File: config.mk
export PLATFORM = asap7
export DESIGN_NAME = mips32_prog_loader
export DESIGN_NICKNAME = d
export VERILOG_FILES = /design/src/rtl/mips32_pkg.sv /design/src/rtl/mips32_byte_packer.sv /design/src/rtl/mips32_prog_loader.sv
export SDC_FILE = /design/constraint.sdc
export NUM_CORES = 1
export LEC_CHECK = 0
export BUFFER_PORTS_ARGS = -buffer_cell BUFx2_ASAP7_75t_R
export CORE_UTILIZATION = 35
export CORNER = TC
export DETAILED_ROUTE_END_ITERATION = 6
export HOLD_SLACK_MARGIN = 10.0
export PLACE_DENSITY = 0.66
export SLEW_MARGIN = 10
export SYNTH_ARGS = -nofsm -noshare
export SYNTH_HDL_FRONTEND = slang
export SYNTH_SLANG_ARGS = --single-unit
File: constraint.sdc
# times in ps, capacitances in fF
create_clock -name clk1 -period 940 [get_ports clk1]
set_clock_uncertainty 15 [all_clocks]
set_input_delay 188 -clock clk1 [delete_from_list [all_inputs] [get_ports clk1]]
set_output_delay 188 -clock clk1 [all_outputs]
set_load 1 [all_outputs]
File: src/rtl/mips32_pkg.sv
// Shared mips32 definitions: loader state encoding,
// program-size limit and the HLT opcode.
package mips32_pkg;

   localparam int         MAX_WORDS_DEF = 1024;
   localparam logic [5:0] OP_HLT        = 6'h3f;

   typedef enum logic [2:0] {
      S_IDLE,
      S_LEN_HI,
      S_LEN_LO,
      S_DATA,
      S_CSUM,
      S_DONE,
      S_ERR
   } ld_state_e;

   function automatic logic is_hlt(input logic [31:0] w);
      return w[31:26] == OP_HLT;
   endfunction

endpackage

File: src/rtl/mips32_byte_packer.sv
// Assembles four bytes (MSB first) into a 32-bit word.
// Ports: clk_i, rst_ni, clr_i, byte_valid_i, byte_i -> word_o, word_valid_o
module mips32_byte_packer (
   input  logic        clk_i,
   input  logic        rst_ni,
   input  logic        clr_i,
   input  logic        byte_valid_i,
   input  logic [7:0]  byte_i,
   output logic [31:0] word_o,
   output logic        word_valid_o
);

   logic [31:0] shift_q;
   logic [1:0]  cnt_q;
   logic        wv_q;

   always_ff @(posedge clk_i or negedge rst_ni) begin
      if (!rst_ni) begin
         shift_q <= '0;
         cnt_q   <= '0;
         wv_q    <= 1'b0;
      end else begin
         wv_q <= 1'b0;
         if (clr_i) begin
            shift_q <= '0;
            cnt_q   <= '0;
         end else if (byte_valid_i) begin
            shift_q <= {shift_q[23:0], byte_i};
            cnt_q   <= cnt_q + 2'd1;
            // pulse lands the cycle after the 4th byte
            wv_q    <= (cnt_q == 2'd3);
         end
      end
   end

   assign word_o       = shift_q;
   assign word_valid_o = wv_q;

endmodule

File: src/rtl/mips32_prog_loader.sv
// Streams a length-prefixed, XOR-checked program into
// instruction memory and releases the mips32 core when done.
// Ports: clk1, reset_n, start, byte_valid/byte_data/byte_ready,
//        mem_we/mem_addr/mem_wdata, core_hold, core_go, done, err
module mips32_prog_loader
   import mips32_pkg::*;
#(
   parameter int ADDR_W    = 10,
   parameter int MAX_WORDS = MAX_WORDS_DEF
) (
   input  logic              clk1,
   input  logic              reset_n,
   input  logic              start,
   input  logic              byte_valid,
   input  logic [7:0]        byte_data,
   output logic              byte_ready,
   output logic              mem_we,
   output logic [ADDR_W-1:0] mem_addr,
   output logic [31:0]       mem_wdata,
   output logic              core_hold,
   output logic              core_go,
   output logic              done,
   output logic              err
);

   ld_state_e         state_q, state_d;
   logic [7:0]        len_hi_q;
   logic [15:0]       len_q;
   logic [17:0]       cnt_q;
   logic [7:0]        csum_q;
   logic [ADDR_W-1:0] addr_q;
   logic              go_q;

   logic        accept;
   logic [15:0] n_w;
   logic        len_ok;
   logic        last_byte;
   logic        enter_len;
   logic        pk_valid;
   logic        pk_wv;
   logic [31:0] pk_word;

   assign accept    = byte_valid & byte_ready;
   assign n_w       = {len_hi_q, byte_data};
   assign len_ok    = (n_w != 16'd0) &&
                      ({16'd0, n_w} <= 32'(MAX_WORDS));
   assign last_byte = (cnt_q == ({len_q, 2'b00} - 18'd1));
   assign enter_len = (state_q != S_LEN_HI) &&
                      (state_d == S_LEN_HI);
   assign pk_valid  = accept && (state_q == S_DATA);

   mips32_byte_packer u_packer (
      .clk_i        (clk1),
      .rst_ni       (reset_n),
      .clr_i        (enter_len),
      .byte_valid_i (pk_valid),
      .byte_i       (byte_data),
      .word_o       (pk_word),
      .word_valid_o (pk_wv)
   );

   always_ff @(posedge clk1 or negedge reset_n) begin
      if (!reset_n) state_q <= S_IDLE;
      else          state_q <= state_d;
   end

   always_comb begin
      state_d = state_q;
      unique case (state_q)
         S_IDLE, S_DONE, S_ERR:
            if (start) state_d = S_LEN_HI;
         S_LEN_HI:
            if (accept) state_d = S_LEN_LO;
         S_LEN_LO:
            if (accept) state_d = len_ok ? S_DATA : S_ERR;
         S_DATA:
            if (accept && last_byte) state_d = S_CSUM;
         S_CSUM:
            if (accept)
               state_d = (byte_data == csum_q) ? S_DONE : S_ERR;
         default:
            state_d = S_IDLE;
      endcase
   end

   always_comb begin
      byte_ready = 1'b0;
      core_hold  = 1'b1;
      done       = 1'b0;
      err        = 1'b0;
      unique case (state_q)
         S_LEN_HI, S_LEN_LO, S_DATA, S_CSUM: byte_ready = 1'b1;
         S_DONE: begin
            core_hold = 1'b0;
            done      = 1'b1;
         end
         S_ERR:   err = 1'b1;
         default: ;
      endcase
   end

   always_ff @(posedge clk1 or negedge reset_n) begin
      if (!reset_n) begin
         len_hi_q <= '0;
         len_q    <= '0;
         cnt_q    <= '0;
         csum_q   <= '0;
         addr_q   <= '0;
         go_q     <= 1'b0;
      end else begin
         go_q <= (state_q == S_CSUM) && (state_d == S_DONE);
         if (enter_len) begin
            cnt_q  <= '0;
            csum_q <= '0;
            addr_q <= '0;
         end else begin
            if (accept && state_q == S_LEN_HI) len_hi_q <= byte_data;
            if (accept && state_q == S_LEN_LO) len_q    <= n_w;
            if (pk_valid) begin
               cnt_q  <= cnt_q + 18'd1;
               csum_q <= csum_q ^ byte_data;
            end
            // index stops at N-1 after the final write
            if (pk_wv && (17'(addr_q) + 17'd1 < {1'b0, len_q}))
               addr_q <= addr_q + 1'b1;
         end
      end
   end

   assign mem_we    = pk_wv;
   assign mem_addr  = addr_q;
   assign mem_wdata = pk_word;
   assign core_go   = go_q;

endmodule

* Word-level counts from Yosys, hierarchy flattened
Index checks and enable logic that the tools add are counted.
** Word-level totals
- Bits in read-only memories :: 0
- Input port bits :: 12
- Word-level logic and storage cells :: 72
- Memories :: 0
- Bits in latches :: 0
- Output and inout bits :: 48
- Register bits after elaboration :: 99
- Memory bits (writable) :: 0
** Cells by class
- Shift operators :: 0
- Order comparisons :: 2
- Equal/unequal tests :: 12
- Bitwise logic cells :: 3
- Reduce and logical (&&, ||, !) cells :: 16
- Divide/modulo/power cells :: 0
- Multipliers :: 0
- $add $sub $neg :: 5
- Muxes and demuxes :: 24
** Operators with widths (count)
- 32-bit two-way mux :: 2
- 18-bit two-way mux :: 2
- 10-bit two-way mux :: 2
- 18-bit by 1-bit adder with 18-bit output (second input constant) :: 1
- 18-bit equality test :: 1
- 3-bit two-way mux :: 6
- 18-bit by 1-bit subtractor with 18-bit output (second input constant) :: 1
- 16-bit by 11-bit less-or-equal comparator with 1-bit output (second input constant) :: 1
- 11-bit by 16-bit < comparator with 1-bit output :: 1
- 8-bit two-way mux :: 2
- 16-bit nonzero test :: 1
- 3-bit case mux with 5 select lines :: 1
- 3-bit equality test (second input constant) :: 4
- 10-bit by 1-bit adder with 11-bit output (second input constant) :: 1
- 10-bit by 1-bit adder with 10-bit output (second input constant) :: 1
- 8-bit equality test :: 1
- 1-bit logical AND :: 8
- 8-bit bitwise XOR :: 1
- 3-bit by 1-bit equality test with 1-bit output (second input constant) :: 2
- 3-bit by 2-bit equality test with 1-bit output (second input constant) :: 2
- 1-bit two-way mux :: 6
- 2-bit two-way mux :: 3
- 2-bit AND reduction :: 2
- 2-bit nonzero test :: 2
- 8 further kinds :: 8

* Depth between registers and ports, before layout
Gate-level depths: netlist of the first run.
- Depth in word-level cells :: 11
- Gate-level depth with buffers :: 10
- Mapped depth without buffers :: 8

* Hierarchy
A second synthesis of the first run with hierarchy kept.
** Unflattened totals
- Cell total of the unflattened synthesis :: 584
- Area, all modules :: 84.185 um2
** Modules (own cells, without submodules)
- mips32_prog_loader :: area an instance 60.390 um2, sequential area each 24.261 um2, cells each 432, instances 1
- mips32_byte_packer :: area an instance 23.795 um2, sequential area each 13.268 um2, cells each 152, instances 1

* Worst setup path after synthesis of the first run
Ideal clock, no wire load.
- Path type :: input-to-reg
- Start point :: input byte_valid
- End point :: register cnt_q[17]
- Path buffers :: 1
- Data arrival time :: 540.3 ps
- Required time :: 906.3 ps
- Library setup time :: 18.7 ps
- Slack :: 366.0 ps
- Stages on the path :: 9
- Path through :: BUFx3 -> INVx2 -> OR5x1 -> OR5x1 -> OR5x1 -> OR5x1 -> OR3x1 -> XOR2x2 -> AND2x2
** Between the ends
- Longest elaborated chain between the ends :: 7
- Elaborated cells on any way between the ends :: 12
- Classes of those cells :: eq/ne: 1; mux: 6; bitwise: 1; reduce/logical: 4
** RTL lines
- start, declared :: line mips32_prog_loader.sv:14 : input logic byte_valid,
- 1-bit AND * :: line mips32_prog_loader.sv:43 : assign accept = byte_valid & byte_ready;
- 1-bit logical AND :: line mips32_prog_loader.sv:77 : if (accept && last_byte) state_d = S_CSUM;
- 3-bit two-way mux :: line mips32_prog_loader.sv:77
- 3-bit case mux with 5 select lines :: line mips32_prog_loader.sv:69 : unique case (state_q)
- 3-bit by 1-bit equality test with 1-bit output :: line mips32_prog_loader.sv:49 : (state_d == S_LEN_HI);
- 1-bit logical AND :: line mips32_prog_loader.sv:48 : assign enter_len = (state_q != S_LEN_HI) &&
- 18-bit two-way mux or 2-bit nonzero test (tied branches)
- end signal, assigned :: line mips32_prog_loader.sv:120 : cnt_q <= cnt_q + 18'd1;
- end, declared :: line mips32_prog_loader.sv:29 : logic [17:0] cnt_q;
Every way passes the cells marked *; elsewhere a longest branch is shown, timed or not.
A chain may end at the register's enable or synchronous reset.

* Worst setup path in the final report of the first run
- Start point :: register state_q[2]
- End point :: register cnt_q[17]
** Between the ends
- Longest elaborated chain between the ends :: 10
- Elaborated cells on any way between the ends :: 24
- Classes of those cells :: eq/ne: 8; mux: 8; bitwise: 1; reduce/logical: 7
** RTL lines
- start, declared :: line mips32_prog_loader.sv:26 : ld_state_e state_q, state_d;
- start signal, assigned :: line mips32_prog_loader.sv:64 : else state_q <= state_d;
- 3-bit by 2-bit equality test with 1-bit output, or another cell as far along :: line mips32_prog_loader.sv:50, mips32_prog_loader.sv:69, mips32_prog_loader.sv:91
- 4-bit OR reduction :: line mips32_prog_loader.sv:91 : unique case (state_q)
- 1-bit two-way mux :: line mips32_prog_loader.sv:91
- 1-bit AND :: line mips32_prog_loader.sv:43
- 1-bit logical AND :: line mips32_prog_loader.sv:77
- 3-bit two-way mux :: line mips32_prog_loader.sv:77
- 3-bit case mux with 5 select lines :: line mips32_prog_loader.sv:69
- 3-bit by 1-bit equality test with 1-bit output :: line mips32_prog_loader.sv:49
- 1-bit logical AND :: line mips32_prog_loader.sv:48
- 18-bit two-way mux or 2-bit nonzero test (tied branches)
Several ways; a longest one is shown, not always the timed one.

==> results of run 1 <==
## state kept, by name, summed over array words and instances, names as in the netlist
register / cells
mem_addr: 10
core_go: 1
len_hi_q: 8
cnt_q: 18
csum_q: 8
u_packer.cnt_q: 2
u_packer.word_valid_o: 1
u_packer.word_o: 32
state_q: 3
len_q: 16
## metrics by stage
step | setup WS, ps | hold slack (ps) | instance area, µm² | utilization
2_1_floorplan | 366 | 41.0 | 87.2 | -
3_3_place_gp | 345 | 42.9 | 92.6 | 0.399
3_5_place_dp | 343 | 45.6 | 92.6 | 0.399
4_1_cts | 383 | 42.1 | 94.4 | 0.407
5_1_grt | 360 | 43.3 | 94.4 | 0.407
6_report | 380 | 42.4 | 94.4 | 0.407
## final timing paths
path | start | cells after the start | endpoint | slack [ps]
max reg2reg | state_q[2] | 8 | cnt_q[17] | 380
max | state_q[2] | 8 | cnt_q[17] | 380
min | len_hi_q[0] | 1 | len_q[8] | 42
max in group asynchronous | reset_n | 2 | u_packer.word_o[0] | 631
min reg2reg | len_hi_q[0] | 1 | len_q[8] | 42
min in group asynchronous | reset_n | 1 | u_packer.word_o[1] | 110
## power by group through the flow
stage          Sequential, W  Combinational, W  Clock (W)
6_report            0.000209          0.000238  0.0000748
3_5_place_dp        0.000213          0.000239          0
4_1_cts             0.000209          0.000239  0.0000755
5_1_grt             0.000213          0.000251  0.0000794
2_1_floorplan       0.000194          0.000220          0
3_3_place_gp        0.000213          0.000237          0
## worst reg2reg max path: stages, from the launching register on
cell and delay [ps]:
DFFASRHQNx1 123, INVx1 66, OR5x1 67, OR5x1 66, OR5x1 57, OR5x1 62, OR3x1 36, XOR2x2 34
AND2x2 19
## cells in the final DEF (no fill, tap or decap), types with 2 or more instances in the layout
| cell | instances |
|---|---|
| BUFx4 | 9 |
| XNOR2x2 | 31 |
| BUFx8 | 2 |
| BUFx3 | 4 |
| OR3x1 | 16 |
| OR2x2 | 9 |
| BUFx2 | 58 |
| OR5x1 | 6 |
| OA211x2 | 33 |
| AND5x1 | 6 |
| AND3x1 | 44 |
| AO221x1 | 4 |
| INVx1 | 58 |
| DFFASRHQNx1 | 99 |
| AOI21x1 | 12 |
| OA21x2 | 6 |
| AND4x1 | 10 |
| NOR3x1 | 2 |
| MAJx2 | 2 |
| XOR2x2 | 23 |
| NOR2x1 | 22 |
| OAI21x1 | 10 |
| TIEHIx1 | 99 |
| AND2x2 | 41 |
| OR4x1 | 9 |
| NAND2x1 | 43 |
| AO21x1 | 39 |
| AO22x1 | 4 |
## kinds of logic after synthesis
group           Yosys count  synth area share
xor+xnor                 54             0.104
other cells               1          0.000527
compound gates          112             0.147
fa+ha+maj                 2           0.00316
flops                    99             0.453
simple gates            209             0.231
buf+inv                  93            0.0614
## layout make-up
| cell class | count | area, µm² | area share |
|---|---|---|---|
| Clock buffer | 12 | 1.47 | 0.0156 |
| Clock inverter | 4 | 0.379 | 0.00401 |
| Inverter | 59 | 2.60 | 0.0275 |
| Multi-Input combinational cell | 377 | 40.3 | 0.426 |
| Sequential cell | 99 | 37.5 | 0.397 |
| Tap cell | 112 | 3.27 | 0.0346 |
| Tie cell | 99 | 4.33 | 0.0459 |
| Timing Repair Buffer | 62 | 4.58 | 0.0485 |
## layer usage
layer	GRT usage	wire length, µm	vias up
M3	0.128	777	289
M1	-	-	2099
M2	0.159	655	3143
M7	0	0	-
M4	0.0195	125	49
M6	0	0	0
M5	0.0160	41	0
==> impl_metrics.yaml, run 1 <==
setup_path:
  cp-start-kind: "register"
  cpMostUsedCell: "OR5x1"
  crit_chain: "INVx1 -> OR5x1 -> OR5x1 -> OR5x1 -> OR5x1 -> OR3x1 -> XOR2x2 -> AND2x2"
  cpPeakStageDelay_ps: 123
  cp.arrival_ps: 596
  path_max_fanout: 20
  end_kind: "register"
  required_ps: 976
  crit_family: "simple AND/OR/NAND/NOR gates"
  critPathSlowestCell: "DFFASRHQNx1"
  cp_num_buf_inv: 1
  crit_type: "register to register"
timing:
  setup_viol: 0
  period_needed_ps: 560
  period_share: 0.595
  rsz0062_at_grt: "false"
  timing.fmax_ghz: 1.79
  finalHoldViolations: 0
  tns_ps: 0
  worst-slew-pin-transition_ps: 174
  max_slew_margin: 0.456
  drv_slew: 0
power_and_ir_drop:
  switching_power_w: 0.000196
  p_clk_frac: 0.143
  p_leak_nw: 64.7
  p_int_w: 0.000326
  power_frac_seq: 0.401
  power_frac_comb: 0.456
  power.density_nw_per_um2: 5530
  total_power_w: 0.000522
  netSwitchingFraction: 0.376
  ir_drop_uv: 1400
clocking:
  cts-root-buf: "BUFx4"
  cts_resized: 0
  clk_latency_ps: 69
  cts_tree: "done"
  cts_made_buffers: 9
  path_clk_slew_ps: 32
  hold_buffers: 0
  postCtsSetupBuffers: 0
  h-tree-depth: 3
  clock_path_buffers: 2
  clkSinkCount: 99
routing:
  drc: 0
  vias_per_cell: 6.77
  ant_nets: 0
  dr.pass1.iters: 4
  wl_per_cell_um: 1.94
  drt_iter0_markers: 154
  vias: 5580
  drt-total-wl_mm: 1.60
place:
  placed_cells: 808
  io_buffers: 59
  gp_congestion: 0.544
  dp_hpwl_mm: 1.17
floorplanning:
  ios: 60
  start_util: 0.358
  num_rows: 56
  dieArea_um2: 303
  die_h_um: 17.4
  dieWidth_um: 17.4
  core_area_um2: 232
synthesis:
  syn_avg_cell_area_um2: 0.145
  netlist_area_um2: 82.9
  ys_ff_latch: 99
  ys_top_cells_by_count: "99 x DFFASRHQNx1, 58 x INVx1, 44 x AND3x1"
  ys_types: 32
  synthTopCellsByArea: "DFFASRHQNx1 45%, XNOR2x2 6.0%, AND3x1 4.6%"
  yosysWarnings: 1
  synthFlopType: "DFFASRHQNx1"
  synth_top_area_frac: 0.453
  yosysMostFrequentCell: "DFFASRHQNx1"
  syn_inst: 570
  ys_seq_area_frac: 0.453
  async_reset_ff_frac: 1.00
  synth_area_leader_cell: "DFFASRHQNx1"
grt:
  track_usage: 0.0658
  grt_pass1_vias: 5020
  grt_max_degree: 70
  overflow: 0
  grt_pass1_wl_mm: 2.57
final_layout:
  diodes: 0
  finish.net_count: 719
  final_layout_size_suffix_gt1_frac: 0.319
  area_growth_pct: 13.9
  layoutNonFillerInstCount: 824
  nFillCells: 1160
run_status:
  outcome: "complete, no violations"
hold_path:
  hold_class: "register to register"
flow_run:
  drv_cap: 0
Power figures use the tool's default switching activity.
==> run 2, diff against run 1 <==
- PLACE_DENSITY: 0.66 -> 0.68
- clock period: 940 -> 460 ps (I/O delays scaled with it)
==> impl_metrics.yaml, run 2 (synthesized netlist as in run 1, its figures left out) <==
power_and_ir_drop:
  total_power_w: 0.00108
  power_frac_comb: 0.483
  netSwitchingFraction: 0.370
  p_leak_nw: 68.3
  switching_power_w: 0.000402
  power.density_nw_per_um2: 11200
  power_frac_seq: 0.377
  ir_drop_uv: 2970
  p_int_w: 0.000682
  p_clk_frac: 0.140
run_status:
  outcome: "complete, no violations"
final_layout:
  largest_reg_flops: 32
  multiInputGateArea_um2: 40.3
  seqCellArea_um2: 37.5
  final_layout_size_suffix_gt1_frac: 0.337
  diodes: 0
  final_cell_mix: "99 x DFFASRHQNx1, 99 x TIEHIx1, 59 x BUFx2, 58 x INVx1, 44 x AND3x1"
  area_growth_pct: 16.2
  finish.net_count: 740
  final_area_um2: 96.4
  nFillCells: 1212
setup_path:
  cp.arrival_ps: 458
  crit_family: "simple AND/OR/NAND/NOR gates"
  end_kind: "register"
  critPathSlowestCell: "DFFASRHQNx1"
  cp_num_buf_inv: 0
  crit_chain: "OR2x2 -> OR5x1 -> OR5x1 -> OR5x1 -> OR5x1 -> OR3x1 -> XOR2x2 -> AND2x2"
  cp-start-kind: "register"
  cpPeakStageDelay_ps: 74
  required_ps: 495
  crit_type: "register to register"
  path_max_fanout: 3
  cpMostUsedCell: "OR5x1"
clocking:
  path_clk_slew_ps: 29
  clk_latency_ps: 67
  clock_path_buffers: 2
  h-tree-depth: 3
  cts_tree: "done"
  cts_resized: 0
  hold_buffers: 0
  cts-root-buf: "BUFx4"
  cts_made_buffers: 9
  clkSinkCount: 99
  postCtsSetupBuffers: 0
timing:
  drv_slew: 0
  timing.fmax_ghz: 2.36
  rsz0062_at_grt: "false"
  finalHoldViolations: 0
  period_needed_ps: 423
  tns_ps: 0
  setup_viol: 0
  worst-slew-pin-transition_ps: 199
  period_share: 0.920
  max_slew_margin: 0.377
  fin_ws_ps: 36.7
routing:
  ant_nets: 0
  vias_per_cell: 6.75
  drt_iter0_markers: 136
  dr.pass1.iters: 4
  drc: 0
  wl_per_cell_um: 1.92
  drt-total-wl_mm: 1.62
  wl_m4_um: 120
  m2_length_um: 667
  vias: 5699
  wl_m3_um: 795
floorplanning:
  ios: 60
  num_rows: 56
  die_h_um: 17.4
  dieWidth_um: 17.4
  start_util: 0.358
  dieArea_um2: 303
  core_area_um2: 232
grt:
  grt_pass1_vias: 5129
  grt_max_degree: 60
  overflow: 0
  track_usage: 0.0667
  grt_pass1_wl_mm: 2.60
place:
  io_buffers: 59
  placed_area_um2: 94.6
  dp_hpwl_mm: 1.21
  gp_congestion: 0.551
  pre_cts_ws_ps: 18.9
hold_path:
  hold_class: "primary input to asynchronous set/reset pin"
flow_run:
  drv_cap: 0
[run 2: changes by cell type in the layout (fill, tap and decap cells not counted), sizes merged]
cell | before | now
BUF | 74 | 96
INV | 63 | 61
[run 2: path summary, 6_finish.rpt]
path,from,to,slack (ps),cells after the start
max,cnt_q[0],cnt_q[17],37,8
min,reset_n,u_packer.word_o[3],32,1
max reg2reg,cnt_q[0],cnt_q[17],37,8
min reg2reg,len_hi_q[0],len_q[8],40,1
max in group asynchronous,reset_n,u_packer.word_o[19],283,2
min in group clk1,byte_data[1],len_hi_q[1],38,2
[run 2: per-stage QoR]
stage,util,hold WS [ps],std cells
2_1_floorplan,-,41.0,668
3_3_place_gp,0.408,46.3,829
3_5_place_dp,0.408,45.5,829
4_1_cts,0.416,33.9,844
5_1_grt,0.416,30.7,844
6_report,0.416,32.1,844
[run 2: cell type report]
| class | count | area share |
|---|---|---|
| multi-input combinational | 377 | 0.418 |
| sequential | 99 | 0.389 |
| timing repair buffer | 83 | 0.0684 |
| tie | 99 | 0.0449 |
| tap | 112 | 0.0339 |
| inverter | 59 | 0.0272 |
| clock buffer | 13 | 0.0166 |
| clock inverter | 2 | 0.00197 |
[run 2: power groups by stage]
stage | sequential, W | combinational [W] | clock, W
final | 0.000409 | 0.000523 | 0.000151
after global routing | 0.000416 | 0.000550 | 0.000161
after CTS | 0.000409 | 0.000524 | 0.000154
after detailed placement | 0.000416 | 0.000523 | 0
after global placement | 0.000415 | 0.000520 | 0
after floorplan | 0.000397 | 0.000450 | 0
[run 2: routing by layer]
metal	GRT usage	vias to the layer above	share of wire
M3	0.126	267	0.49
M2	0.166	3241	0.41
M7	0	-	0
M1	-	2140	-
M5	0.0189	0	0.025
M6	0	0	0
M4	0.0162	51	0.074
==> run 3, diff against run 2 <==
- CTS_BUF_LIST: not set -> BUFx16f_ASAP7_75t_R
==> impl_metrics.yaml, run 3 (synthesized netlist as in run 1, its figures left out) <==
run_status:
  outcome: "complete, no violations"
final_layout:
  final_layout_size_suffix_gt1_frac: 0.336
  area_growth_pct: 18.1
  finish.net_count: 740
  final_core_util: 0.422
  largest_reg_flops: 32
  diodes: 0
  final_cell_mix: "99 x DFFASRHQNx1, 99 x TIEHIx1, 59 x INVx1, 58 x BUFx2, 44 x AND3x1"
setup_path:
  cpPeakStageDelay_ps: 69
  cpMostUsedCell: "OR5x1"
  cp.arrival_ps: 436
  end_kind: "register"
  crit_chain: "OR2x2 -> OR5x1 -> OR5x1 -> OR5x1 -> OR5x1 -> OR3x1 -> XOR2x2 -> AND2x2"
  required_ps: 473
  critPathSlowestCell: "DFFASRHQNx1"
  cp-start-kind: "register"
  crit_start: "cnt_q[0]"
  crit_type: "register to register"
  r2r-start: "cnt_q[0]"
  path_max_fanout: 3
  crit_family: "simple AND/OR/NAND/NOR gates"
  cp_num_buf_inv: 0
timing:
  finalHoldViolations: 0
  tns_ps: 0
  max_slew_margin: 0.381
  worst-slew-pin-transition_ps: 198
  setup_viol: 0
  rsz0062_at_grt: "false"
  period_needed_ps: 422
  drv_slew: 0
  period_share: 0.918
  timing.fmax_ghz: 2.37
routing:
  vias_per_cell: 6.78
  ant_nets: 0
  vias: 5724
  drt_iter0_markers: 135
  drc: 0
  dr.pass1.iters: 4
  wl_per_cell_um: 1.93
  drt-total-wl_mm: 1.63
floorplanning:
  start_util: 0.358
  ios: 60
  num_rows: 56
  core_area_um2: 232
  die_h_um: 17.4
  dieArea_um2: 303
  dieWidth_um: 17.4
clocking:
  clk_latency_ps: 50
  cts_tree: "done"
  cts_resized: 0
  postCtsSetupBuffers: 0
  h-tree-depth: 3
  clkSinkCount: 99
  cts_made_buffers: 9
  cts-root-buf: "BUFx16f"
  hold_buffers: 0
  path_clk_slew_ps: 12
  clock_path_buffers: 2
power_and_ir_drop:
  power_frac_seq: 0.351
  ir_drop_uv: 3660
  switching_power_w: 0.000417
  p_leak_nw: 71.0
  total_power_w: 0.00117
  p_int_w: 0.000757
  power.density_nw_per_um2: 12000
  netSwitchingFraction: 0.355
  power_frac_comb: 0.446
  p_clk_frac: 0.203
grt:
  overflow: 0
  grt_pass1_wl_mm: 2.61
  track_usage: 0.0668
  grt_pass1_vias: 5153
  grt_max_degree: 60
hold_path:
  hold_class: "register to register"
  holdCritStartpoint: "len_hi_q[0]"
place:
  dp_hpwl_mm: 1.21
  io_buffers: 59
  gp_congestion: 0.551
flow_run:
  drv_cap: 0
[run 3: power groups by stage]
stage / Sequential [W] / Clock, W / Combinational [W]
after global placement: 0.000415 / 0 / 0.000520
after global routing: 0.000420 / 0.000248 / 0.000550
after CTS: 0.000412 / 0.000241 / 0.000525
after floorplan: 0.000397 / 0 / 0.000450
final: 0.000413 / 0.000238 / 0.000523
after detailed placement: 0.000416 / 0 / 0.000523
[run 3: final timing paths]
check,to,slack (ps),cells past startpoint
setup reg to reg,cnt_q[17],38,8
setup / recovery,cnt_q[17],38,8
hold / removal,len_q[8],43,1
hold reg to reg,len_q[8],43,1
min in group asynchronous,u_packer.word_o[3],52,1
max in group asynchronous,u_packer.word_o[21],258,2
[run 3: routing by layer]
layer,routed length (µm),share of wire,global-route usage,vias up
M1,-,-,-,2140
M2,662,0.41,0.165,3265
M3,804,0.49,0.129,270
M4,127,0.078,0.0154,49
M5,38,0.023,0.0185,0
M6,0,0,0,0
M7,0,0,0,-
[run 3: worst reg2reg max path, delay by kind of cell, from the launching register on]
kind,cells,stage delay [ps]
xor+xnor,1,33
flops,1,69
simple gates,7,284
[run 3: area by class of cell]
class                   count  area (µm²)
inverters                  59        2.62
tie cells                  99        4.33
well taps                 112        3.27
clock inverters             6       0.408
multi-input cells         377        40.3
fillers                  1201         134
flip-flops and latches     99        37.5
repair buffers             83        6.59
clock buffers               9        2.89
[run 3: per-stage QoR]
step	worst slack [ps]	hold WS, ps	instances	area, µm²
CTS	39.4	43.4	844	97.9
detailed placement	18.9	45.5	829	94.6
floorplan	0.533	41.0	668	87.3
finish	37.8	42.6	844	97.9
global placement	19.6	46.3	829	94.6
global route	27.5	46.4	844	97.9
